The PDK used here is ASAP7 with modified .lib files: the timing, capacitance and power values were changed, while the .lef, .gds and wire RC files are unchanged. All results below are for the modified .lib, and differ from what the original PDK gives.

--- src/rtl/tlc_pkg.sv ---
// Shared types and constants for the pedestrian request front end and traffic_control.
// Latency: none (types, constants and a width helper only).
// Backpressure: not applicable.
package tlc_pkg;

    // Per-direction request channel state.
    typedef enum logic [1:0] {
        IDLE  = 2'b00,
        REQ   = 2'b01,
        ACK   = 2'b10,
        FAULT = 2'b11
    } chan_state_t;

    // Default timing parameters.
    localparam int DEF_DEB_CYCLES   = 4;
    localparam int DEF_STUCK_CYCLES = 1000;
    localparam int DEF_ACK_TIMEOUT  = 256;

    // Light encodings driven by traffic_control, kept here so both ends agree.
    typedef enum logic [1:0] {
        LIGHT_RED    = 2'b00,
        LIGHT_YELLOW = 2'b01,
        LIGHT_GREEN  = 2'b10,
        LIGHT_OFF    = 2'b11
    } light_t;

    // Bits needed for a counter that must be able to hold the value n.
    function automatic int cnt_width(input int n);
        return (n < 1) ? 1 : $clog2(n + 1);
    endfunction

endpackage

--- src/rtl/ped_chan.sv ---
// One pedestrian direction: sync, debounce, stuck detect, request FSM with ack timeout.
// Latency: request rises 2 + DEB_CYCLES + 1 edges after the first edge sampling the button high.
// Backpressure: request is held until ack; presses outside IDLE are dropped, not queued.
// Optional: TLC_ERR_STICKY_EN makes the stuck flag hold until err_clr.
module ped_chan
    import tlc_pkg::*;
#(
    parameter int DEB_CYCLES   = DEF_DEB_CYCLES,
    parameter int STUCK_CYCLES = DEF_STUCK_CYCLES,
    parameter int ACK_TIMEOUT  = DEF_ACK_TIMEOUT
) (
    input  logic clk,
    input  logic rst_n,
    input  logic btn,
    input  logic ack,
    input  logic err_clr,
    output logic req,
    output logic wait_lamp,
    output logic fault,
    output logic stuck
);

    localparam int DW = cnt_width(DEB_CYCLES);
    localparam int SW = cnt_width(STUCK_CYCLES);
    localparam int TW = cnt_width(ACK_TIMEOUT);

    localparam logic [DW-1:0] DEB_LAST  = DW'(DEB_CYCLES - 1);
    localparam logic [SW-1:0] STUCK_MAX = SW'(STUCK_CYCLES);
    localparam logic [TW-1:0] TMO_LAST  = TW'(ACK_TIMEOUT - 1);

    logic          sync1_q, sync2_q;
    logic          deb_q, deb_d;
    logic          deb_prev_q;
    logic [DW-1:0] deb_cnt_q, deb_cnt_d;
    logic [SW-1:0] stuck_cnt_q, stuck_cnt_d;
    logic          stuck_q, stuck_d;
    chan_state_t   state_q, state_d;
    logic [TW-1:0] tmr_q, tmr_d;
    logic          req_q, req_d;
    logic          wait_q, wait_d;
    logic          fault_q, fault_d;
    logic          deb_rise;

    // Two-flop synchroniser for the asynchronous button.
    always_ff @(posedge clk or negedge rst_n) begin
        if (!rst_n) begin
            sync1_q <= 1'b0;
            sync2_q <= 1'b0;
        end else begin
            sync1_q <= btn;
            sync2_q <= sync1_q;
        end
    end

    // Debounce: count consecutive disagreeing samples; flip on the DEB_CYCLES-th one.
    always_comb begin
        deb_d     = deb_q;
        deb_cnt_d = '0;
        if (sync2_q != deb_q) begin
            if (deb_cnt_q >= DEB_LAST) begin
                deb_d     = sync2_q;
                deb_cnt_d = '0;
            end else begin
                deb_cnt_d = deb_cnt_q + 1'b1;
            end
        end
    end

    // Stuck detect: saturating count of debounced-high cycles.
    always_comb begin
        stuck_cnt_d = '0;
        if (deb_q) begin
            stuck_cnt_d = (stuck_cnt_q >= STUCK_MAX) ? STUCK_MAX : stuck_cnt_q + 1'b1;
        end
`ifdef TLC_ERR_STICKY_EN
        stuck_d = err_clr ? 1'b0 : (stuck_q | (stuck_cnt_d >= STUCK_MAX));
`else
        stuck_d = (stuck_cnt_d >= STUCK_MAX);
`endif
    end

    assign deb_rise = deb_q & ~deb_prev_q;

    // Channel FSM next state, ack timer and decoded outputs (registered below).
    always_comb begin
        state_d = state_q;
        tmr_d   = tmr_q;
        case (state_q)
            IDLE: begin
                tmr_d = '0;
                if (deb_rise) state_d = REQ;
            end
            REQ: begin
                // Ack takes priority over a timeout in the same cycle.
                if (ack) begin
                    state_d = ACK;
                    tmr_d   = '0;
                end else if (tmr_q >= TMO_LAST) begin
                    state_d = FAULT;
                    tmr_d   = '0;
                end else begin
                    tmr_d = tmr_q + 1'b1;
                end
            end
            ACK: begin
                if (!ack) state_d = IDLE;
            end
            FAULT: begin
                // A rise arriving with the clear is simply lost: IDLE only acts on new rises.
                if (err_clr) state_d = IDLE;
            end
            default: state_d = IDLE;
        endcase
        req_d   = (state_d == REQ);
        wait_d  = (state_d == REQ) || (state_d == ACK);
        fault_d = (state_d == FAULT);
    end

    // State and output registers.
    always_ff @(posedge clk or negedge rst_n) begin
        if (!rst_n) begin
            deb_q       <= 1'b0;
            deb_prev_q  <= 1'b0;
            deb_cnt_q   <= '0;
            stuck_cnt_q <= '0;
            stuck_q     <= 1'b0;
            state_q     <= IDLE;
            tmr_q       <= '0;
            req_q       <= 1'b0;
            wait_q      <= 1'b0;
            fault_q     <= 1'b0;
        end else begin
            deb_q       <= deb_d;
            deb_prev_q  <= deb_q;
            deb_cnt_q   <= deb_cnt_d;
            stuck_cnt_q <= stuck_cnt_d;
            stuck_q     <= stuck_d;
            state_q     <= state_d;
            tmr_q       <= tmr_d;
            req_q       <= req_d;
            wait_q      <= wait_d;
            fault_q     <= fault_d;
        end
    end

    assign req       = req_q;
    assign wait_lamp = wait_q;
    assign fault     = fault_q;
    assign stuck     = stuck_q;

endmodule

--- src/rtl/ped_request_if.sv ---
// Pedestrian request initiator toward traffic_control: two channels plus the ERR register.
// Latency: PA/PB 7 edges after press at defaults; ERR one edge after any flag change.
// Backpressure: PA/PB held until RA/RB; ERR_CLR releases faults (and stuck/ERR when TLC_ERR_STICKY_EN).
module ped_request_if
    import tlc_pkg::*;
#(
    parameter int DEB_CYCLES   = DEF_DEB_CYCLES,
    parameter int STUCK_CYCLES = DEF_STUCK_CYCLES,
    parameter int ACK_TIMEOUT  = DEF_ACK_TIMEOUT
) (
    input  logic CLK,
    input  logic reset,
    input  logic BTN_A,
    input  logic BTN_B,
    input  logic RA,
    input  logic RB,
    input  logic ERR_CLR,
    output logic PA,
    output logic PB,
    output logic WAIT_A,
    output logic WAIT_B,
    output logic ERR
);

    logic fault_a, fault_b, stuck_a, stuck_b;
    logic flags;
    logic err_q, err_d;

    ped_chan #(
        .DEB_CYCLES  (DEB_CYCLES),
        .STUCK_CYCLES(STUCK_CYCLES),
        .ACK_TIMEOUT (ACK_TIMEOUT)
    ) u_chan_a (
        .clk      (CLK),
        .rst_n    (reset),
        .btn      (BTN_A),
        .ack      (RA),
        .err_clr  (ERR_CLR),
        .req      (PA),
        .wait_lamp(WAIT_A),
        .fault    (fault_a),
        .stuck    (stuck_a)
    );

    ped_chan #(
        .DEB_CYCLES  (DEB_CYCLES),
        .STUCK_CYCLES(STUCK_CYCLES),
        .ACK_TIMEOUT (ACK_TIMEOUT)
    ) u_chan_b (
        .clk      (CLK),
        .rst_n    (reset),
        .btn      (BTN_B),
        .ack      (RB),
        .err_clr  (ERR_CLR),
        .req      (PB),
        .wait_lamp(WAIT_B),
        .fault    (fault_b),
        .stuck    (stuck_b)
    );

    assign flags = stuck_a | stuck_b | fault_a | fault_b;

    // ERR either tracks the flags one cycle late or latches until cleared.
    always_comb begin
`ifdef TLC_ERR_STICKY_EN
        err_d = ERR_CLR ? 1'b0 : (err_q | flags);
`else
        err_d = flags;
`endif
    end

    // ERR register.
    always_ff @(posedge CLK or negedge reset) begin
        if (!reset) err_q <= 1'b0;
        else        err_q <= err_d;
    end

    assign ERR = err_q;

endmodule
--- config.mk ---
export PLATFORM = asap7
export DESIGN_NAME = ped_request_if
export DESIGN_NICKNAME = d
export VERILOG_FILES = /design/src/rtl/tlc_pkg.sv /design/src/rtl/ped_chan.sv /design/src/rtl/ped_request_if.sv
export SDC_FILE = /design/constraint.sdc
export NUM_CORES = 1
export LEC_CHECK = 0
export BUFFER_PORTS_ARGS = -buffer_cell BUFx2_ASAP7_75t_R
export CAP_MARGIN = 20
export CELL_PAD_IN_SITES_DETAIL_PLACEMENT = 1
export CELL_PAD_IN_SITES_GLOBAL_PLACEMENT = 2
export CORE_AREA = 1 1 12.5 9.3
export CORNER = TC
export CTS_BUF_LIST = BUFx2_ASAP7_75t_R
export CTS_CLUSTER_SIZE = 24
export DETAILED_ROUTE_END_ITERATION = 10
export DIE_AREA = 0 0 13.5 10.3
export GPL_TIMING_DRIVEN = 0
export PLACE_DENSITY_LB_ADDON = 0.1
export SLEW_MARGIN = 10
export SYNTH_ARGS = -nofsm -noshare
export SYNTH_HDL_FRONTEND = slang
export SYNTH_SLANG_ARGS = --single-unit
export TC_NLDM_LIB_FILES = /design/modified/asap7sc7p5t_AO_RVT_TT_nldm_211120.lib /design/modified/asap7sc7p5t_INVBUF_RVT_TT_nldm_220122.lib /design/modified/asap7sc7p5t_OA_RVT_TT_nldm_211120.lib /design/modified/asap7sc7p5t_SIMPLE_RVT_TT_nldm_211120.lib /design/modified/asap7sc7p5t_SEQ_RVT_TT_nldm_220123.lib
--- constraint.sdc ---
# times in ps, capacitances in fF
create_clock -name CLK -period 720 [get_ports CLK]
set_input_delay 72 -clock CLK [delete_from_list [all_inputs] [get_ports CLK]]
set_output_delay 72 -clock CLK [all_outputs]
set_load 3 [all_outputs]
--- asap7_excerpts/config.mk ---
# Some lines of asap7/config.mk
# A value set with ?= is a default, which the design's own settings replace.
export DONT_USE_CELLS          = *x1p*_ASAP7* *xp*_ASAP7*
export DONT_USE_CELLS          += SDF* ICG*
export IO_PLACER_H             ?= M4
export IO_PLACER_V             ?= M5
export PLACE_DENSITY ?= 0.60
export MIN_ROUTING_LAYER       ?= M2
export MIN_CLK_ROUTING_LAYER   ?= M4
export MAX_ROUTING_LAYER       ?= M7
--- asap7_excerpts/tech.lef ---
# Some lines of asap7/lef/asap7_tech_1x_201209.lef
LAYER M1
  TYPE ROUTING ;
  DIRECTION VERTICAL ;
  PITCH 0.036 ;
  WIDTH 0.018 ;
END M1
LAYER M2
  TYPE ROUTING ;
  DIRECTION HORIZONTAL ;
  WIDTH 0.018 ;
  PITCH 0.045 0.036 ;
END M2
LAYER M3
  TYPE ROUTING ;
  DIRECTION VERTICAL ;
  PITCH 0.036 ;
  WIDTH 0.018 ;
END M3
LAYER M4
  TYPE ROUTING ;
  DIRECTION HORIZONTAL ;
  PITCH 0.048 ;
  WIDTH 0.024 ;
END M4
LAYER M5
  TYPE ROUTING ;
  DIRECTION VERTICAL ;
  PITCH 0.048 ;
  WIDTH 0.024 ;
END M5
LAYER M6
  TYPE ROUTING ;
  DIRECTION HORIZONTAL ;
  PITCH 0.064 ;
  WIDTH 0.032 ;
END M6
LAYER M7
  TYPE ROUTING ;
  DIRECTION VERTICAL ;
  PITCH 0.064 ;
  WIDTH 0.032 ;
  TYPE ROUTING ;
  DIRECTION VERTICAL ;
END M7
# Some lines of asap7/lef/asap7sc7p5t_28_R_1x_220121a.lef
SITE asap7sc7p5t
  CLASS CORE ;
  SIZE 0.054 BY 0.270 ;
END asap7sc7p5t
--- asap7_excerpts/setRC.tcl ---
# Some lines of asap7/setRC.tcl
# kohm/um and fF/um, for estimates until the routed wires are extracted.
set_layer_rc -layer M2 -resistance 4.62311E-02 -capacitance 1.84542E-01
set_layer_rc -layer M3 -resistance 3.63251E-02 -capacitance 1.53955E-01
set_layer_rc -layer M4 -resistance 2.03083E-02 -capacitance 1.89434E-01
set_layer_rc -layer M5 -resistance 1.93005E-02 -capacitance 1.71593E-01
set_layer_rc -layer M6 -resistance 1.18619E-02 -capacitance 1.76146E-01
set_layer_rc -layer M7 -resistance 1.25311E-02 -capacitance 1.47030E-01
set_wire_rc -signal -resistance 3.23151E-02 -capacitance 1.73323E-01
set_wire_rc -clock -resistance 5.13971E-02 -capacitance 1.44549E-01
--- asap7_excerpts/modified/cells.lib ---
/* modified .lib: these are not the original PDK's values */
/* Excerpt of the modified library that the flow read. Cells: for some kinds of gate, the type with
   the most instances after synthesis of run 1. Some cells of the worst setup path after synthesis
   of run 1 are included. Some of that path's arcs have their delay table, with only the index
   points near the path's slews and loads. Where several tables fit an arc's edges, the slowest sets
   its delay; tables that set no delay on this path are left out. Further tables are examples, with
   their first few index points only. All files have the units and conditions of the first.
   Everything else is left out. */
/* /design/modified/asap7sc7p5t_AO_RVT_TT_nldm_211120.lib (modified) */
library (asap7sc7p5t_AO_RVT_TT_nldm_211120) {
  delay_model : table_lookup;
  capacitive_load_unit (1,ff);
  leakage_power_unit : "1pW";
  time_unit : "1ps";
  voltage_unit : "1V";
  nom_voltage : 0.7;
  lu_table_template (delay_template_7x7_x1) {
    variable_1 : input_net_transition;
    variable_2 : total_output_net_capacitance;
  }
  cell (AO21x1_ASAP7_75t_R) {
    area : 0.08748;
    leakage_power () {
      value : 200.199;
    }
    pin (Y) {
      direction : output;
      function : "(A1 * A2) + (B)";
      timing () {
        related_pin : "A1";
        timing_sense : positive_unate;
        timing_type : combinational;
        cell_rise (delay_template_7x7_x1) {
          index_1 ("5, 10");
          index_2 ("0.72, 1.44, 2.88");
          values ( \
            "18.5114, 22.1447, 28.7467", \
            "19.7414, 23.3729, 29.9689" \
          );
        }
      }
    }
    pin (A1) {
      direction : input;
      capacitance : 0.43926;
    }
    pin (A2) {
      direction : input;
      capacitance : 0.450316;
    }
    pin (B) {
      direction : input;
      capacitance : 0.450882;
    }
  }
}
/* /design/modified/asap7sc7p5t_INVBUF_RVT_TT_nldm_220122.lib (modified) */
library (asap7sc7p5t_INVBUF_RVT_TT_nldm_211120) {
  lu_table_template (delay_template_7x7_x1) {
    variable_1 : input_net_transition;
    variable_2 : total_output_net_capacitance;
  }
  cell (BUFx2_ASAP7_75t_R) {
    area : 0.0729;
    leakage_power () {
      value : 158.254;
    }
    pin (Y) {
      direction : output;
      function : "A";
    }
    pin (A) {
      direction : input;
      capacitance : 0.480851;
    }
  }
  cell (BUFx6f_ASAP7_75t_R) {
    area : 0.1458;
    pin (Y) {
      direction : output;
      function : "A";
      timing () {
        related_pin : "A";
        timing_sense : positive_unate;
        timing_type : combinational;
        cell_rise (delay_template_7x7_x1) {
          index_1 ("10, 20, 40, 80");
          index_2 ("2.88, 5.76, 11.52");
          values ( \
            "26.9286, 30.8917, 37.8758", \
            "32.3498, 36.2968, 43.2519", \
            "40.5249, 44.5927, 51.6242", \
            "51.672, 55.9307, 63.0846" \
          );
        }
      }
    }
    pin (A) {
      direction : input;
      capacitance : 1.08258;
    }
  }
  cell (INVx1_ASAP7_75t_R) {
    area : 0.04374;
    leakage_power () {
      value : 88.5047;
    }
    pin (Y) {
      direction : output;
      function : "!A";
      timing () {
        related_pin : "A";
        timing_sense : negative_unate;
        timing_type : combinational;
        cell_rise (delay_template_7x7_x1) {
          index_1 ("5, 10, 20");
          index_2 ("0.72, 1.44");
          values ( \
            "11.2587, 16.0412", \
            "14.18, 18.9339", \
            "18.8969, 24.8878" \
          );
        }
      }
    }
    pin (A) {
      direction : input;
      capacitance : 0.595131;
    }
  }
}
/* /design/modified/asap7sc7p5t_OA_RVT_TT_nldm_211120.lib (modified) */
library (asap7sc7p5t_OA_RVT_TT_nldm_211120) {
  lu_table_template (delay_template_7x7_x1) {
    variable_1 : input_net_transition;
    variable_2 : total_output_net_capacitance;
  }
  cell (OA211x2_ASAP7_75t_R) {
    area : 0.11664;
    pin (Y) {
      direction : output;
      function : "(A1 * B * C) + (A2 * B * C)";
      timing () {
        related_pin : "B";
        timing_sense : positive_unate;
        timing_type : combinational;
        when : "(A1 * !A2 * C)";
        cell_rise (delay_template_7x7_x1) {
          index_1 ("20, 40");
          index_2 ("1.44, 2.88");
          values ( \
            "46.1326, 52.384", \
            "53.2656, 59.4017" \
          );
        }
      }
    }
    pin (A1) {
      direction : input;
      capacitance : 0.453926;
    }
    pin (A2) {
      direction : input;
      capacitance : 0.480724;
    }
    pin (B) {
      direction : input;
      capacitance : 0.366245;
    }
    pin (C) {
      direction : input;
      capacitance : 0.376142;
    }
  }
  cell (OAI21x1_ASAP7_75t_R) {
    area : 0.11664;
    leakage_power () {
      value : 252.153;
    }
    pin (Y) {
      direction : output;
      function : "(!A1 * !A2) + (!B)";
    }
    pin (A1) {
      direction : input;
      capacitance : 1.03453;
    }
    pin (A2) {
      direction : input;
      capacitance : 0.885822;
    }
    pin (B) {
      direction : input;
      capacitance : 1.16314;
    }
  }
}
/* /design/modified/asap7sc7p5t_SIMPLE_RVT_TT_nldm_211120.lib (modified) */
library (asap7sc7p5t_SIMPLE_RVT_TT_nldm_211120) {
  lu_table_template (delay_template_7x7_x1) {
    variable_1 : input_net_transition;
    variable_2 : total_output_net_capacitance;
  }
  power_lut_template (power_template_7x7_x1) {
    variable_1 : input_transition_time;
    variable_2 : total_output_net_capacitance;
  }
  cell (AND2x2_ASAP7_75t_R) {
    area : 0.08748;
    leakage_power () {
      value : 322.04;
    }
    pin (Y) {
      direction : output;
      function : "(A * B)";
      internal_power () {
        related_pin : "B";
        rise_power (power_template_7x7_x1) {
          index_1 ("5, 10, 20");
          index_2 ("1.44, 2.88");
          values ( \
            "0.124319, 0.129947", \
            "0.121918, 0.127484", \
            "0.117592, 0.120823" \
          );
        }
      }
    }
    pin (A) {
      direction : input;
      capacitance : 0.338328;
    }
    pin (B) {
      direction : input;
      capacitance : 0.368425;
    }
  }
  cell (AND4x1_ASAP7_75t_R) {
    area : 0.10206;
    pin (Y) {
      direction : output;
      function : "(A * B * C * D)";
      timing () {
        related_pin : "A";
        timing_sense : positive_unate;
        timing_type : combinational;
        cell_rise (delay_template_7x7_x1) {
          index_1 ("5, 10, 20");
          index_2 ("0.72, 1.44, 2.88");
          values ( \
            "29.322, 33.9147, 41.6866", \
            "30.5787, 35.2108, 42.9254", \
            "33.4881, 38.076, 45.8215" \
          );
        }
      }
    }
    pin (A) {
      direction : input;
      capacitance : 0.416234;
    }
    pin (B) {
      direction : input;
      capacitance : 0.386765;
    }
    pin (C) {
      direction : input;
      capacitance : 0.384513;
    }
    pin (D) {
      direction : input;
      capacitance : 0.397445;
    }
  }
  cell (NAND2x1_ASAP7_75t_R) {
    area : 0.08748;
    leakage_power () {
      value : 108.57;
    }
    pin (Y) {
      direction : output;
      function : "(!A) + (!B)";
      timing () {
        related_pin : "A";
        timing_sense : negative_unate;
        timing_type : combinational;
        cell_rise (delay_template_7x7_x1) {
          index_1 ("5, 10, 20");
          index_2 ("0.72, 1.44");
          values ( \
            "11.7261, 15.0757", \
            "13.6645, 17.124", \
            "17.7983, 21.1926" \
          );
        }
      }
    }
    pin (A) {
      direction : input;
      capacitance : 0.772343;
    }
    pin (B) {
      direction : input;
      capacitance : 0.772458;
    }
  }
  cell (NOR2x1_ASAP7_75t_R) {
    area : 0.08748;
    leakage_power () {
      value : 137.045;
    }
    pin (Y) {
      direction : output;
      function : "(!A * !B)";
      timing () {
        related_pin : "A";
        timing_sense : negative_unate;
        timing_type : combinational;
        cell_rise (delay_template_7x7_x1) {
          index_1 ("5, 10, 20");
          index_2 ("0.72, 1.44");
          values ( \
            "10.3507, 13.4797", \
            "12.0276, 15.1813", \
            "14.69, 18.1993" \
          );
        }
      }
    }
    pin (A) {
      direction : input;
      capacitance : 0.761034;
    }
    pin (B) {
      direction : input;
      capacitance : 0.773057;
    }
  }
  cell (OR3x1_ASAP7_75t_R) {
    area : 0.08748;
    leakage_power () {
      value : 162.998;
    }
    pin (Y) {
      direction : output;
      function : "(A) + (B) + (C)";
    }
    pin (A) {
      direction : input;
      capacitance : 0.585594;
    }
    pin (B) {
      direction : input;
      capacitance : 0.547531;
    }
    pin (C) {
      direction : input;
      capacitance : 0.547815;
    }
  }
  cell (OR5x1_ASAP7_75t_R) {
    area : 0.11664;
    pin (Y) {
      direction : output;
      function : "(A) + (B) + (C) + (D) + (E)";
      timing () {
        related_pin : "E";
        timing_sense : positive_unate;
        timing_type : combinational;
        cell_fall (delay_template_7x7_x1) {
          index_1 ("40, 80");
          index_2 ("1.44, 2.88, 5.76");
          values ( \
            "74.1645, 83.7603, 99.4126", \
            "80.6736, 90.4035, 106.2" \
          );
        }
      }
    }
    pin (A) {
      direction : input;
      capacitance : 0.511494;
    }
    pin (B) {
      direction : input;
      capacitance : 0.46497;
    }
    pin (C) {
      direction : input;
      capacitance : 0.463326;
    }
    pin (D) {
      direction : input;
      capacitance : 0.46395;
    }
    pin (E) {
      direction : input;
      capacitance : 0.500885;
    }
  }
  cell (TIEHIx1_ASAP7_75t_R) {
    area : 0.04374;
    leakage_power () {
      value : 1.03466;
    }
    pin (H) {
      direction : output;
      function : "1";
    }
  }
  cell (XOR2x2_ASAP7_75t_R) {
    area : 0.16038;
    leakage_power () {
      value : 299.119;
    }
    pin (Y) {
      direction : output;
      function : "(A * !B) + (!A * B)";
      timing () {
        related_pin : "A";
        timing_sense : positive_unate;
        timing_type : combinational;
        when : "!B";
        cell_rise (delay_template_7x7_x1) {
          index_1 ("5, 10");
          index_2 ("1.44, 2.88");
          values ( \
            "38.0756, 44.533", \
            "40.0695, 46.5225" \
          );
        }
      }
      internal_power () {
        related_pin : "B";
        when : "!A";
        rise_power (power_template_7x7_x1) {
          index_1 ("5, 10");
          index_2 ("1.44, 2.88");
          values ( \
            "0.136661, 0.140935", \
            "0.134727, 0.139236" \
          );
        }
      }
    }
    pin (A) {
      direction : input;
      capacitance : 0.837962;
    }
    pin (B) {
      direction : input;
      capacitance : 0.884548;
    }
  }
}
/* /design/modified/asap7sc7p5t_SEQ_RVT_TT_nldm_220123.lib (modified) */
library (asap7sc7p5t_SEQ_RVT_TT_nldm_220123) {
  lu_table_template (delay_template_7x7) {
    variable_1 : input_net_transition;
    variable_2 : total_output_net_capacitance;
  }
  power_lut_template (passive_power_template_7x1) {
    variable_1 : input_transition_time;
  }
  cell (DFFASRHQNx1_ASAP7_75t_R) {
    area : 0.37908;
    leakage_power () {
      value : 669.448;
    }
    pin (QN) {
      direction : output;
      function : "IQN";
      timing () {
        related_pin : "CLK";
        timing_sense : non_unate;
        timing_type : rising_edge;
        cell_fall (delay_template_7x7) {
          index_1 ("5, 10, 20");
          index_2 ("2.88, 5.76");
          values ( \
            "91.4139, 109.678", \
            "93.7657, 112.029", \
            "98.3364, 116.603" \
          );
        }
      }
    }
    pin (CLK) {
      direction : input;
      capacitance : 0.425867;
      internal_power () {
        when : "(!D * !RESETN * !SETN * !QN)";
        rise_power (passive_power_template_7x1) {
          index_1 ("5, 10, 20");
          values ( \
            "0.216281, 0.213927, 0.209975" \
          );
        }
      }
    }
    pin (D) {
      direction : input;
      capacitance : 0.516745;
    }
    pin (RESETN) {
      direction : input;
      capacitance : 0.680607;
    }
    pin (SETN) {
      direction : input;
      capacitance : 0.993094;
    }
    ff (IQN,IQNN) {
      clear : "!SETN";
      clocked_on : "CLK";
      next_state : "!D";
      preset : "!RESETN";
    }
  }
}
# results with the modified .lib
# The excerpt's cells in the synthesized netlist of run 1
# cell count area_um2
set synth_cell_usage {}
lappend synth_cell_usage {DFFASRHQNx1 61 23.124}
lappend synth_cell_usage {INVx1 28 1.225}
lappend synth_cell_usage {BUFx2 21 1.531}
lappend synth_cell_usage {AND2x2 19 1.662}
lappend synth_cell_usage {OR3x1 16 1.400}
lappend synth_cell_usage {AO21x1 14 1.225}
lappend synth_cell_usage {NOR2x1 13 1.137}
lappend synth_cell_usage {XOR2x2 10 1.604}
lappend synth_cell_usage {OAI21x1 10 1.166}
lappend synth_cell_usage {OR5x1 7 0.816}
lappend synth_cell_usage {NAND2x1 6 0.525}
lappend synth_cell_usage {OA211x2 3 0.350}
lappend synth_cell_usage {AND4x1 3 0.306}
lappend synth_cell_usage {BUFx6f 2 0.292}
lappend synth_cell_usage {TIEHIx1 1 0.044}
lappend synth_cell_usage {{types not in the excerpt (18)} 64 7.450}
lappend synth_cell_usage {{all cells} 278 43.857}

# Slew, load and delay along the worst setup path after synthesis of run 1
# Ideal clock, no wire load.
dict set report synth_launch {
  path_type {reg2reg}
  launch_clock_arrival_ps 0.0
}
# cell arc edge_in_out in_slew_ps fanout load_fF arc_delay_ps t_out_ps
set synth_arcs {}
lappend synth_arcs {DFFASRHQNx1 {CLK -> QN} {rise -> fall} 0.0 6 3.78 94.8 94.8}
lappend synth_arcs {OR5x1 {E -> Y} {fall -> fall} 59.7 5 3.42 90.0 184.8}
lappend synth_arcs {OAI21x1 {A2 -> Y} {fall -> rise} 46.6 1 0.37 25.3 210.1}
lappend synth_arcs {OA211x2 {B -> Y} {rise -> rise} 32.9 1 1.08 49.2 259.3}
lappend synth_arcs {BUFx6f {A -> Y} {rise -> rise} 20.4 2 0.93 29.8 289.1}
lappend synth_arcs {AND4x1 {A -> Y} {rise -> rise} 10.1 1 1.08 32.9 322.0}
lappend synth_arcs {BUFx6f {A -> Y} {rise -> rise} 19.9 1 0.52 29.1 351.1}
dict set report synth_capture {
  t_arrival_ps 351.1
  required_ps 694.3
  setup_slack_ps 343.2
}

# results with the modified .lib
==> results of run 1 <==
[flip-flops by register name (all words and copies together), names as in the netlist, 2 cells and up]
| name | flops |
|---|---|
| u_chan_a.stuck_cnt_q | 10 |
| u_chan_b.stuck_cnt_q | 10 |
| u_chan_a.tmr_q | 8 |
| u_chan_b.tmr_q | 8 |
| u_chan_a.deb_cnt_q | 2 |
| u_chan_a.state_q | 2 |
| u_chan_b.deb_cnt_q | 2 |
| u_chan_b.state_q | 2 |
[metrics by stage]
step	utilization	total power, W	hold WS [ps]	instance area, µm²
after global routing	0.5549	0.0002465	3.334	51.45
final	0.5549	0.0002338	16.28	51.45
after CTS	0.5541	0.0002362	1.234	51.38
after floorplan	-	0.0001656	43.22	46.48
after detailed placement	0.5358	0.0001820	69.16	49.69
after global placement	0.5288	0.0001793	68.93	49.03
[where the power goes]
group | switching [W] | internal (W) | total, W
registers | 0.0000165 | 0.0000789 | 0.0000954
clock network | 0.0000386 | 0.0000157 | 0.0000543
logic | 0.0000424 | 0.0000416 | 0.0000841
[what timing repair did]
item,in CTS,in global routing
hold endpoints to repair,17,19
setup endpoints to repair,0,0
hold buffers,6,1
[worst max path at each step]
stage,slack (ps),startpoint,end,cells past startpoint
3_3_place_gp,329,u_chan_b.stuck_cnt_q[0]$_DFF_PN0_,u_chan_b.stuck$_DFF_PN0_,6
5_1_grt,301,u_chan_b.stuck_cnt_q[0]$_DFF_PN0_,u_chan_b.stuck$_DFF_PN0_,6
3_5_place_dp,327,u_chan_b.stuck_cnt_q[0]$_DFF_PN0_,u_chan_b.stuck$_DFF_PN0_,6
2_1_floorplan,343,u_chan_b.stuck_cnt_q[0]$_DFF_PN0_,u_chan_b.stuck$_DFF_PN0_,6
4_1_cts,313,u_chan_b.stuck_cnt_q[0]$_DFF_PN0_,u_chan_b.stuck$_DFF_PN0_,6
6_report,314,u_chan_b.stuck_cnt_q[0]$_DFF_PN0_,u_chan_b.stuck$_DFF_PN0_,6
[cells in the final DEF, fill, tap and decap left out]
| cell type | Yosys | layout |
|---|---|---|
| TIEHIx1 | 1 | 61 |
| BUFx3 | 2 | 3 |
| AOI211x1 | 2 | 2 |
| OA33x2 | 1 | 1 |
| NOR3x1 | 1 | 1 |
| XOR2x2 | 10 | 10 |
| INVx4 | 0 | 2 |
| AOI21x1 | 7 | 7 |
| OAI22x1 | 1 | 1 |
| DFFASRHQNx1 | 61 | 61 |
| INVx5 | 0 | 3 |
| AND3x1 | 16 | 16 |
| OR4x2 | 1 | 1 |
| INVx1 | 28 | 29 |
| AO32x1 | 2 | 2 |
| INVx2 | 2 | 2 |
| OR4x1 | 7 | 7 |
| XNOR2x2 | 8 | 8 |
| OR2x4 | 1 | 1 |
| AO31x2 | 2 | 2 |
| AND5x1 | 1 | 1 |
| INVx3 | 0 | 1 |
| OR2x2 | 1 | 1 |
| AND4x1 | 3 | 3 |
| NAND2x1 | 6 | 6 |
| OR3x1 | 16 | 16 |
| OA211x2 | 3 | 3 |
| AND2x2 | 19 | 19 |
| NOR2x1 | 13 | 13 |
| BUFx2 | 21 | 47 |
| AO221x1 | 2 | 2 |
| AO21x1 | 14 | 14 |
| BUFx16f | 0 | 2 |
| OR5x1 | 7 | 7 |
| OA21x2 | 7 | 7 |
| OAI21x1 | 10 | 10 |
| BUFx6f | 2 | 2 |
[routing by layer]
layer | share of wire | wire [µm]
M4 | 0.063 | 43
M6 | 0 | 0
M5 | 0.019 | 13
M7 | 0 | 0
M2 | 0.43 | 296
M3 | 0.48 | 330
[kinds of logic (layout without fill, tap and decap cells)]
group | count (synthesis) | count (layout) | share of synthesized area
flops | 61 | 61 | 0.5273
other cells | 1 | 61 | 0.0009973
xor+xnor | 18 | 18 | 0.06582
compound gates | 51 | 51 | 0.1346
simple gates | 92 | 92 | 0.1951
buf+inv | 55 | 91 | 0.07613
[final cells by class]
| class | count | area (µm²) |
|---|---|---|
| multi-input cells | 161 | 17.35 |
| tie cells | 61 | 2.668 |
| clock buffers | 9 | 0.6561 |
| plain buffers | 25 | 1.997 |
| well taps | 60 | 1.750 |
| flip-flops and latches | 61 | 23.12 |
| clock inverters | 7 | 0.5978 |
| repair buffers | 20 | 1.968 |
| inverters | 30 | 1.341 |
| fillers | 634 | 41.28 |
[tightest hold or removal path, delay by kind of cell]
kind | cells | cell delay [ps]
buffers and inverters | 3 | 84
==> flow_summary.json, run 1 <==
{
  "pwr_density_cell_mw_per_mm2": 4544,
  "initial_utilization": 0.4730,
  "hold_violations": 0,
  "grtUsageTotal": 0.06587,
  "cts.sinks": 61,
  "drc": 0,
  "clock_path_buffers": 2,
  "gr-total-overflow": 0,
  "nets": 376,
  "required_ps": 810,
  "hold_class": "input pin to flop",
  "syn_area_um2": 43.86,
  "r2r_start": "u_chan_b.stuck_cnt_q[0]$_DFF_PN0_",
  "drtPass1Iterations": 3,
  "place_inst": 411,
  "via_per_inst": 6.267,
  "slew_viol_final": 0,
  "grt_pass1_vias": 2496,
  "path_max_fanout": 6,
  "cts_setup_buffers": 0,
  "pre_cts_slack_ps": 326.8,
  "grt_pass1_wl_mm": 1.161,
  "reg2reg_slack_ps": 314,
  "syn_avg_cell_area_um2": 0.1578,
  "clk_latency_ps": 111,
  "start_kind": "flop",
  "ys_warn_count": 1,
  "cts-resized-gates": 0,
  "vias": 2720,
  "max_clock_freq_mhz": 2460,
  "hold_depth": 3,
  "die-area_um2": 139.1,
  "num_io_pins": 12,
  "slowest_stage": "DFFASRHQNx1",
  "path_cells": "OR5x1, OAI21x1, OA211x2, BUFx6f, AND4x1, BUFx6f",
  "crit_buf_inv": 2,
  "synth.yosys.seq_area_share": 0.5273,
  "hold_path_end": "u_chan_b.sync1_q$_DFF_PN0_",
  "crit_top_cell": "BUFx6f",
  "regToRegEndpoint": "u_chan_b.stuck$_DFF_PN0_",
  "ys.flop_type": "DFFASRHQNx1",
  "busiest_layer": "M2",
  "fin_ws_ps": 313.5,
  "wl_um": 683,
  "dieHeight_um": 10.30,
  "cpPeakStageDelay_ps": 120,
  "final.min_clock_period_ps": 406.5,
  "yosys.area.top_type": "DFFASRHQNx1",
  "ff2ff_path_depth": 6,
  "synthToLayoutAreaGrowth_pct": 17.32,
  "hp-start": "BTN_B",
  "maxSlewHeadroom": 0.6796,
  "synth_area_leaders": "DFFASRHQNx1 (53%), AND2x2 (3.8%), XOR2x2 (3.7%)",
  "dp_hpwl_um": 508.4,
  "crit_type": "flop to flop",
  "grt_use_m3": 0.1183,
  "drv_cap": 0,
  "die_w_um": 13.50,
  "setup_viol": 0,
  "drt_iter0_drc": 51,
  "placementRows": 30,
  "synth.top_cell.area_share": 0.5273,
  "synth_common_cells": "DFFASRHQNx1 (61), INVx1 (28), BUFx2 (21), AND2x2 (19)",
  "ys_types": 33,
  "final-instance-count-excl-fill": 434,
  "diodes": 0,
  "h-tree-depth": 3,
  "drive_above_1_share": 0.3075,
  "cts_root_buf": "BUFx2",
  "post-route-period-util": 0.5646,
  "routedWlPerCell_um": 1.574,
  "finalClockSkew_ps": 10.73,
  "path_clk_slew_ps": 53,
  "path_delay_family": "simple AND/OR/NAND/NOR gates",
  "core_area_um2": 92.73,
  "leakage_nw": 61.04,
  "ir_worst_vdd_v": 0.0009498,
  "port_buffers": 11,
  "m4_usage": 0.03011,
  "rsz0062_at_grt": "false",
  "fin_tns_setup_ps": 0,
  "cts_made_buffers": 9,
  "arrival_ps": 496,
  "gp_congestion": 0.5047,
  "m2_usage": 0.1593,
  "cts_tree": "done",
  "endpoint_kind": "flop",
  "drtAntennaViolNets": 0,
  "yosys.cell_count.top_type": "DFFASRHQNx1",
  "ys_ff_latch": 61,
  "async_flop_share": 1.000,
  "tightestPinTransition_ps": 102.5,
  "synthCells": 278,
  "grt_max_degree": 25,
  "status": "finished clean"
}
Note: power is estimated with default switching activity, not from simulation.
==> run 2, diff against run 1 <==
--- a/config.mk
+++ b/config.mk
@@ -9,12 +9,12 @@
 export CAP_MARGIN = 20
 export CELL_PAD_IN_SITES_DETAIL_PLACEMENT = 1
 export CELL_PAD_IN_SITES_GLOBAL_PLACEMENT = 2
-export CORE_AREA = 1 1 12.5 9.3
+export CORE_AREA = 1 1 13.5 10
 export CORNER = TC
 export CTS_BUF_LIST = BUFx2_ASAP7_75t_R
 export CTS_CLUSTER_SIZE = 24
 export DETAILED_ROUTE_END_ITERATION = 10
-export DIE_AREA = 0 0 13.5 10.3
+export DIE_AREA = 0 0 14.5 11
 export GPL_TIMING_DRIVEN = 0
 export PLACE_DENSITY_LB_ADDON = 0.1
 export SLEW_MARGIN = 10
==> constraint.sdc (replaced) <==
# times in ps, capacitances in fF
create_clock -name CLK -period 330 [get_ports CLK]
set_input_delay 33 -clock CLK [delete_from_list [all_inputs] [get_ports CLK]]
set_output_delay 33 -clock CLK [all_outputs]
set_load 3 [all_outputs]
# results with the modified .lib
==> run 2 against run 1 <==
  * Sequential power is 110% higher
  * Sequential cell count stayed put
  * Maximum frequency is 15% higher
  * Register-to-register slack worse by 340 ps
  * Highest routed layer unchanged
  * Clock skew is 1.2 ps lower
  * The flow now finishes with violations (setup timing)
  * Critical path type unchanged
  * Combinational power grew to 2.8 times the previous value
  * Core utilization is 4.8 points lower
==> flow_summary.json, run 2 (synthesis results as in run 1) <==
{
  "grt_pass1_wl_mm": 1.332,
  "hp-start": "BTN_A",
  "final-instance-count-excl-fill": 488,
  "drtAntennaViolNets": 0,
  "hold_depth": 4,
  "rsz0062_at_grt": "true",
  "multi_input_area_um2": 17.69,
  "initial_utilization": 0.3946,
  "synthToLayoutAreaGrowth_pct": 28.42,
  "clk_latency_ps": 107,
  "status": "finished with violations",
  "pwr-share-clk": 0.203,
  "pwr_density_cell_mw_per_mm2": 9664,
  "leakage_nw": 72.69,
  "p_sw_frac": 0.4023,
  "die-area_um2": 159.5,
  "finalClockSkew_ps": 9.561,
  "arrival_ps": 438,
  "grt_max_degree": 27,
  "gr-total-overflow": 0,
  "max_clock_freq_mhz": 2820,
  "hold_violations": 0,
  "maxSlewHeadroom": 0.7338,
  "hold_path_end": "u_chan_a.sync1_q$_DFF_PN0_",
  "drv_cap": 0,
  "cts_tree": "done",
  "crit_type": "flop to flop",
  "ff2ff_path_depth": 5,
  "die_w_um": 14.50,
  "internal_power_w": 0.0003252,
  "clock_path_buffers": 2,
  "grt_pass1_vias": 2873,
  "ir_worst_vdd_v": 0.002027,
  "detailed_place.area_um2": 50.04,
  "violations": "setup timing",
  "whs_ps": 10.98,
  "h-tree-depth": 3,
  "postLayoutCellArea_um2": 56.32,
  "dieHeight_um": 11,
  "fill_cells": 763,
  "start_kind": "flop",
  "core_area_um2": 111.1,
  "diodes": 0,
  "gp_congestion": 0.5196,
  "setup_viol": 12,
  "cts_root_buf": "BUFx2",
  "grtUsageTotal": 0.06450,
  "num_io_pins": 12,
  "slew_viol_final": 0,
  "wl_um": 782,
  "combPwrFrac": 0.434,
  "place_inst": 417,
  "drtPass1Iterations": 2,
  "dp_hpwl_um": 498.8,
  "cts.sinks": 61,
  "reg_top3": "u_chan_a.stuck_cnt_q (10), u_chan_b.stuck_cnt_q (10)",
  "path_clk_slew_ps": 54,
  "tightestPinTransition_ps": 85.18,
  "p_switching_w": 0.0002190,
  "seqPwrFrac": 0.363,
  "post-route-period-util": 1.075,
  "port_buffers": 11,
  "r2r_start": "u_chan_b.stuck_cnt_q[6]$_DFF_PN0_",
  "final.min_clock_period_ps": 354.7,
  "reg2reg_slack_ps": -25,
  "hold_class": "input pin to flop",
  "path_max_fanout": 3,
  "regArea_um2": 23.12,
  "endpoint_kind": "flop",
  "routedWlPerCell_um": 1.602,
  "regToRegEndpoint": "u_chan_b.stuck_cnt_q[8]$_DFF_PN0_",
  "nets": 425,
  "cts_made_buffers": 9,
  "drive_above_1_share": 0.4005,
  "via_per_inst": 5.982,
  "drc": 0,
  "final_cell_mix": "DFFASRHQNx1 (61), TIEHIx1 (61), BUFx3 (55)",
  "placementRows": 33,
  "pre_cts_slack_ps": -56.68,
  "drt_iter0_drc": 83,
  "vias": 2919,
  "fin_ws_ps": -24.65,
  "required_ps": 413
}
[run 2: changes by cell type in the layout (fill, tap and decap cells not counted), moves of 2 or more]
cell    change
AND2x4      +3
BUFx3      +52
AND2x2      -3
INVx1       -3
BUFx2       -5
INVx5       -2
INVx2       +4
[run 2: power groups by stage]
| stage | sequential [W] | clock (W) | combinational [W] |
|---|---|---|---|
| after floorplan | 0.000208 | 0 | 0.000156 |
| after global placement | 0.000213 | 0 | 0.000183 |
| after detailed placement | 0.000214 | 0 | 0.000187 |
| after CTS | 0.000199 | 0.000115 | 0.000223 |
| after global routing | 0.000201 | 0.000123 | 0.000253 |
| final | 0.000197 | 0.000110 | 0.000236 |
[run 2: cell type report]
cell class	count	share of cell area
tie	61	0.04737
tap	66	0.03417
timing repair buffer	76	0.1224
multi-input combinational	161	0.3140
sequential	61	0.4106
buffer	18	0.02692
clock buffer	9	0.01165
inverter	30	0.02433
clock inverter	6	0.008543
[run 2: how the worst max path moves through the flow]
stage / slack, ps / endpoint / cells after the start / startpoint
after global placement: -55 / u_chan_b.stuck$_DFF_PN0_ / 6 / u_chan_b.stuck_cnt_q[1]$_DFF_PN0_
after global routing: -36 / u_chan_b.stuck_cnt_q[8]$_DFF_PN0_ / 5 / u_chan_b.stuck_cnt_q[4]$_DFF_PN0_
final: -25 / u_chan_b.stuck_cnt_q[8]$_DFF_PN0_ / 5 / u_chan_b.stuck_cnt_q[6]$_DFF_PN0_
after floorplan: -42 / u_chan_b.stuck$_DFF_PN0_ / 6 / u_chan_b.stuck_cnt_q[1]$_DFF_PN0_
after detailed placement: -57 / u_chan_b.stuck$_DFF_PN0_ / 6 / u_chan_b.stuck_cnt_q[1]$_DFF_PN0_
after CTS: -27 / u_chan_a.wait_lamp$_DFF_PN0_ / 4 / u_chan_a.tmr_q[2]$_DFFE_PN0P_
[run 2: per-layer routing]
layer	wire length, µm	GRT usage
M2	347	0.1518
M3	384	0.1252
M4	36	0.02232
M5	13	0.01676
M6	0	0
M7	0	0
[run 2: worst max-delay path, stage by stage (launching register included)]
cell	delay, ps
DFFASRHQNx1	99
BUFx3	46
OR3x1	49
OR3x1	49
XNOR2x2	54
OA21x2	33
[run 2: metrics by stage]
step	util	total power, W	setup TNS [ps]
final	0.5068	0.0005443	-109.3
after global routing	0.5068	0.0005761	-273.2
after CTS	0.4940	0.0005364	-202.2
after detailed placement	0.4502	0.0004002	-447.9
after global placement	0.4443	0.0003955	-453.7
after floorplan	-	0.0003639	-146.3
[run 2: timing repair]
item                                    in CTS  in global routing
gates resized for setup                      7                  4
setup buffers                               33                 17
hold endpoints to repair                    48                  0
pin swaps                                   14                 18
endpoints found under the setup margin      26                 26
gates cloned                                 0                  0
hold buffers                                13                  0
==> run 3, diff against run 2 <==
--- a/config.mk
+++ b/config.mk
@@ -7,16 +7,15 @@
 export LEC_CHECK = 0
 export BUFFER_PORTS_ARGS = -buffer_cell BUFx2_ASAP7_75t_R
 export CAP_MARGIN = 20
-export CELL_PAD_IN_SITES_DETAIL_PLACEMENT = 1
-export CELL_PAD_IN_SITES_GLOBAL_PLACEMENT = 2
-export CORE_AREA = 1 1 13.5 10
+export CORE_AREA = 1 1 11.6 8.7
 export CORNER = TC
 export CTS_BUF_LIST = BUFx2_ASAP7_75t_R
 export CTS_CLUSTER_SIZE = 24
 export DETAILED_ROUTE_END_ITERATION = 10
-export DIE_AREA = 0 0 14.5 11
+export DIE_AREA = 0 0 12.6 9.7
 export GPL_TIMING_DRIVEN = 0
-export PLACE_DENSITY_LB_ADDON = 0.1
+export MAX_ROUTING_LAYER = M5
+export PLACE_DENSITY = 0.78
 export SLEW_MARGIN = 10
 export SYNTH_ARGS = -nofsm -noshare
 export SYNTH_HDL_FRONTEND = slang
# results with the modified .lib
==> run 3 against run 2 <==
  * The run still ends with setup timing unresolved
  * Register-to-register slack better by 5 ps
  * Critical path depth is 1 lower
  * Design area is 1.1% lower
  * Via count is 1.7% higher
  * Sequential share of layout area is 0.45 points higher
  * Final cell count is 2.3% lower
  * Die area is 23% lower
  * Routed wire length is 10% lower
  * Critical endpoint is now u_chan_a.stuck$_DFF_PN0_
  * Largest cell class unchanged
==> flow_summary.json, run 3 (synthesis results as in run 1) <==
{
  "max_clock_freq_mhz": 2856,
  "clk_latency_ps": 108,
  "tightestPinTransition_ps": 86.95,
  "final-instance-count-excl-fill": 477,
  "post-route-period-util": 1.061,
  "path_clk_slew_ps": 54,
  "placementRows": 28,
  "arrival_ps": 427,
  "cts_tree": "done",
  "hold_violations": 0,
  "utilization": 0.6998,
  "die-area_um2": 122.2,
  "hold_class": "input pin to flop",
  "final_cell_mix": "DFFASRHQNx1 (61), TIEHIx1 (61), BUFx3 (54)",
  "hp-start": "BTN_A",
  "clock_path_buffers": 2,
  "fill_cells": 387,
  "grt_max_degree": 29,
  "h-tree-depth": 3,
  "maxSlewHeadroom": 0.7283,
  "internal_power_w": 0.0003213,
  "drive_above_1_share": 0.3967,
  "dieHeight_um": 9.700,
  "pwr_density_cell_mw_per_mm2": 9575,
  "rsz0062_at_grt": "true",
  "final.min_clock_period_ps": 350.1,
  "r2r_start": "u_chan_a.stuck_cnt_q[4]$_DFF_PN0_",
  "start_kind": "flop",
  "fin_tns_setup_ps": -150.5,
  "totalPowerFinal_w": 0.0005334,
  "port_buffers": 11,
  "p_switching_w": 0.0002121,
  "hold_depth": 4,
  "diodes": 0,
  "routedWlPerCell_um": 1.474,
  "slowest_stage": "DFFASRHQNx1",
  "pwr-share-clk": 0.196,
  "core_area_um2": 79.61,
  "cpPeakStageDelay_ps": 99,
  "drtAntennaViolNets": 0,
  "reg_top3": "u_chan_a.stuck_cnt_q (10), u_chan_b.stuck_cnt_q (10)",
  "gr-total-overflow": 0,
  "grt_pass1_vias": 2652,
  "synthToLayoutAreaGrowth_pct": 27.03,
  "required_ps": 407,
  "drv_cap": 0,
  "reg2reg_slack_ps": -20,
  "vias": 2969,
  "drt_iter0_drc": 45,
  "cts_made_buffers": 9,
  "endpoint_kind": "flop",
  "finalClockSkew_ps": 11.07,
  "hold_path_end": "u_chan_a.sync1_q$_DFF_PN0_",
  "combPwrFrac": 0.425,
  "cts_root_buf": "BUFx2",
  "ir_worst_vdd_v": 0.004487,
  "p_sw_frac": 0.3976,
  "grt_pass1_wl_mm": 1.181,
  "path_max_fanout": 7,
  "leakage_nw": 71.40,
  "cts.sinks": 61,
  "seqPwrFrac": 0.379,
  "via_per_inst": 6.224,
  "slew_viol_final": 0,
  "regToRegEndpoint": "u_chan_a.stuck$_DFF_PN0_",
  "fin_ws_ps": -20.11,
  "setup_viol": 11,
  "drtPass1Iterations": 3,
  "dp_hpwl_um": 430.9,
  "nets": 423,
  "crit_type": "flop to flop",
  "ff2ff_path_depth": 4,
  "path_cells": "OR5x1, OR4x1, AO221x1, AOI211x1",
  "regArea_um2": 23.12,
  "violations": "setup timing",
  "status": "finished with violations",
  "multi_input_area_um2": 17.67,
  "initial_utilization": 0.5509,
  "num_io_pins": 12,
  "wl_um": 703,
  "die_w_um": 12.60,
  "grtUsageTotal": 0.09496,
  "gp_congestion": 0.5157,
  "place_inst": 407,
  "drc": 0
}
run 3: timing repair:
action,in CTS,in global routing
setup buffers,32,16
pin swaps,17,21
gates resized for setup,5,4
endpoints found under the setup margin,23,23
endpoints found under the hold margin,70,0
hold buffers,13,0
run 3: how the worst max path moves through the flow:
stage	startpoint	to	slack (ps)	cells past startpoint
4_1_cts	u_chan_b.stuck_cnt_q[3]$_DFF_PN0_	u_chan_b.stuck_cnt_q[8]$_DFF_PN0_	-22	4
5_1_grt	u_chan_b.stuck_cnt_q[4]$_DFF_PN0_	u_chan_b.stuck_cnt_q[8]$_DFF_PN0_	-29	5
3_5_place_dp	u_chan_b.stuck_cnt_q[1]$_DFF_PN0_	u_chan_b.stuck$_DFF_PN0_	-54	6
2_1_floorplan	u_chan_b.stuck_cnt_q[1]$_DFF_PN0_	u_chan_b.stuck$_DFF_PN0_	-42	6
6_report	u_chan_a.stuck_cnt_q[4]$_DFF_PN0_	u_chan_a.stuck$_DFF_PN0_	-20	4
3_3_place_gp	u_chan_b.stuck_cnt_q[1]$_DFF_PN0_	u_chan_b.stuck$_DFF_PN0_	-52	6
run 3: layout make-up:
class                      count  share of cell area
sequential                    61              0.4151
multi-input combinational    161              0.3172
timing repair buffer          74              0.1196
tie                           61             0.04789
tap                           56             0.02931
buffer                        18             0.02669
inverter                      30             0.02486
clock buffer                  10             0.01309
clock inverter                 6            0.006281
run 3: per-stage QoR:
stage               cell area, µm²  hold WS [ps]  worst slack, ps
CTS                          54.35         11.07           -21.55
global placement             49.09         45.23           -51.96
detailed placement           49.69         42.48           -54.14
floorplan                    46.66         4.219           -42.02
global route                 55.71         5.320           -28.72
finish                       55.71         13.76           -20.11
run 3: power by group through the flow:
stage          registers, W  clock network (W)  logic (W)
6_report           0.000202           0.000104   0.000227
5_1_grt            0.000205           0.000113   0.000239
4_1_cts            0.000199           0.000105   0.000212
3_5_place_dp       0.000213                  0   0.000184
3_3_place_gp       0.000212                  0   0.000179
2_1_floorplan      0.000208                  0   0.000156
run 3: critical path, delay by kind of cell (launching register included):
family / cells / cell delay, ps
compound gates: 2 / 64
flops: 1 / 99
simple gates: 2 / 155
run 3: per-layer routing:
layer	vias to the layer above	track usage	wire [µm]
M1	1144	-	-
M2	1641	0.1730	277
M3	168	0.1425	354
M4	16	0.02175	58
M5	0	0.02138	12
M6	0	-	0
M7	-	-	0
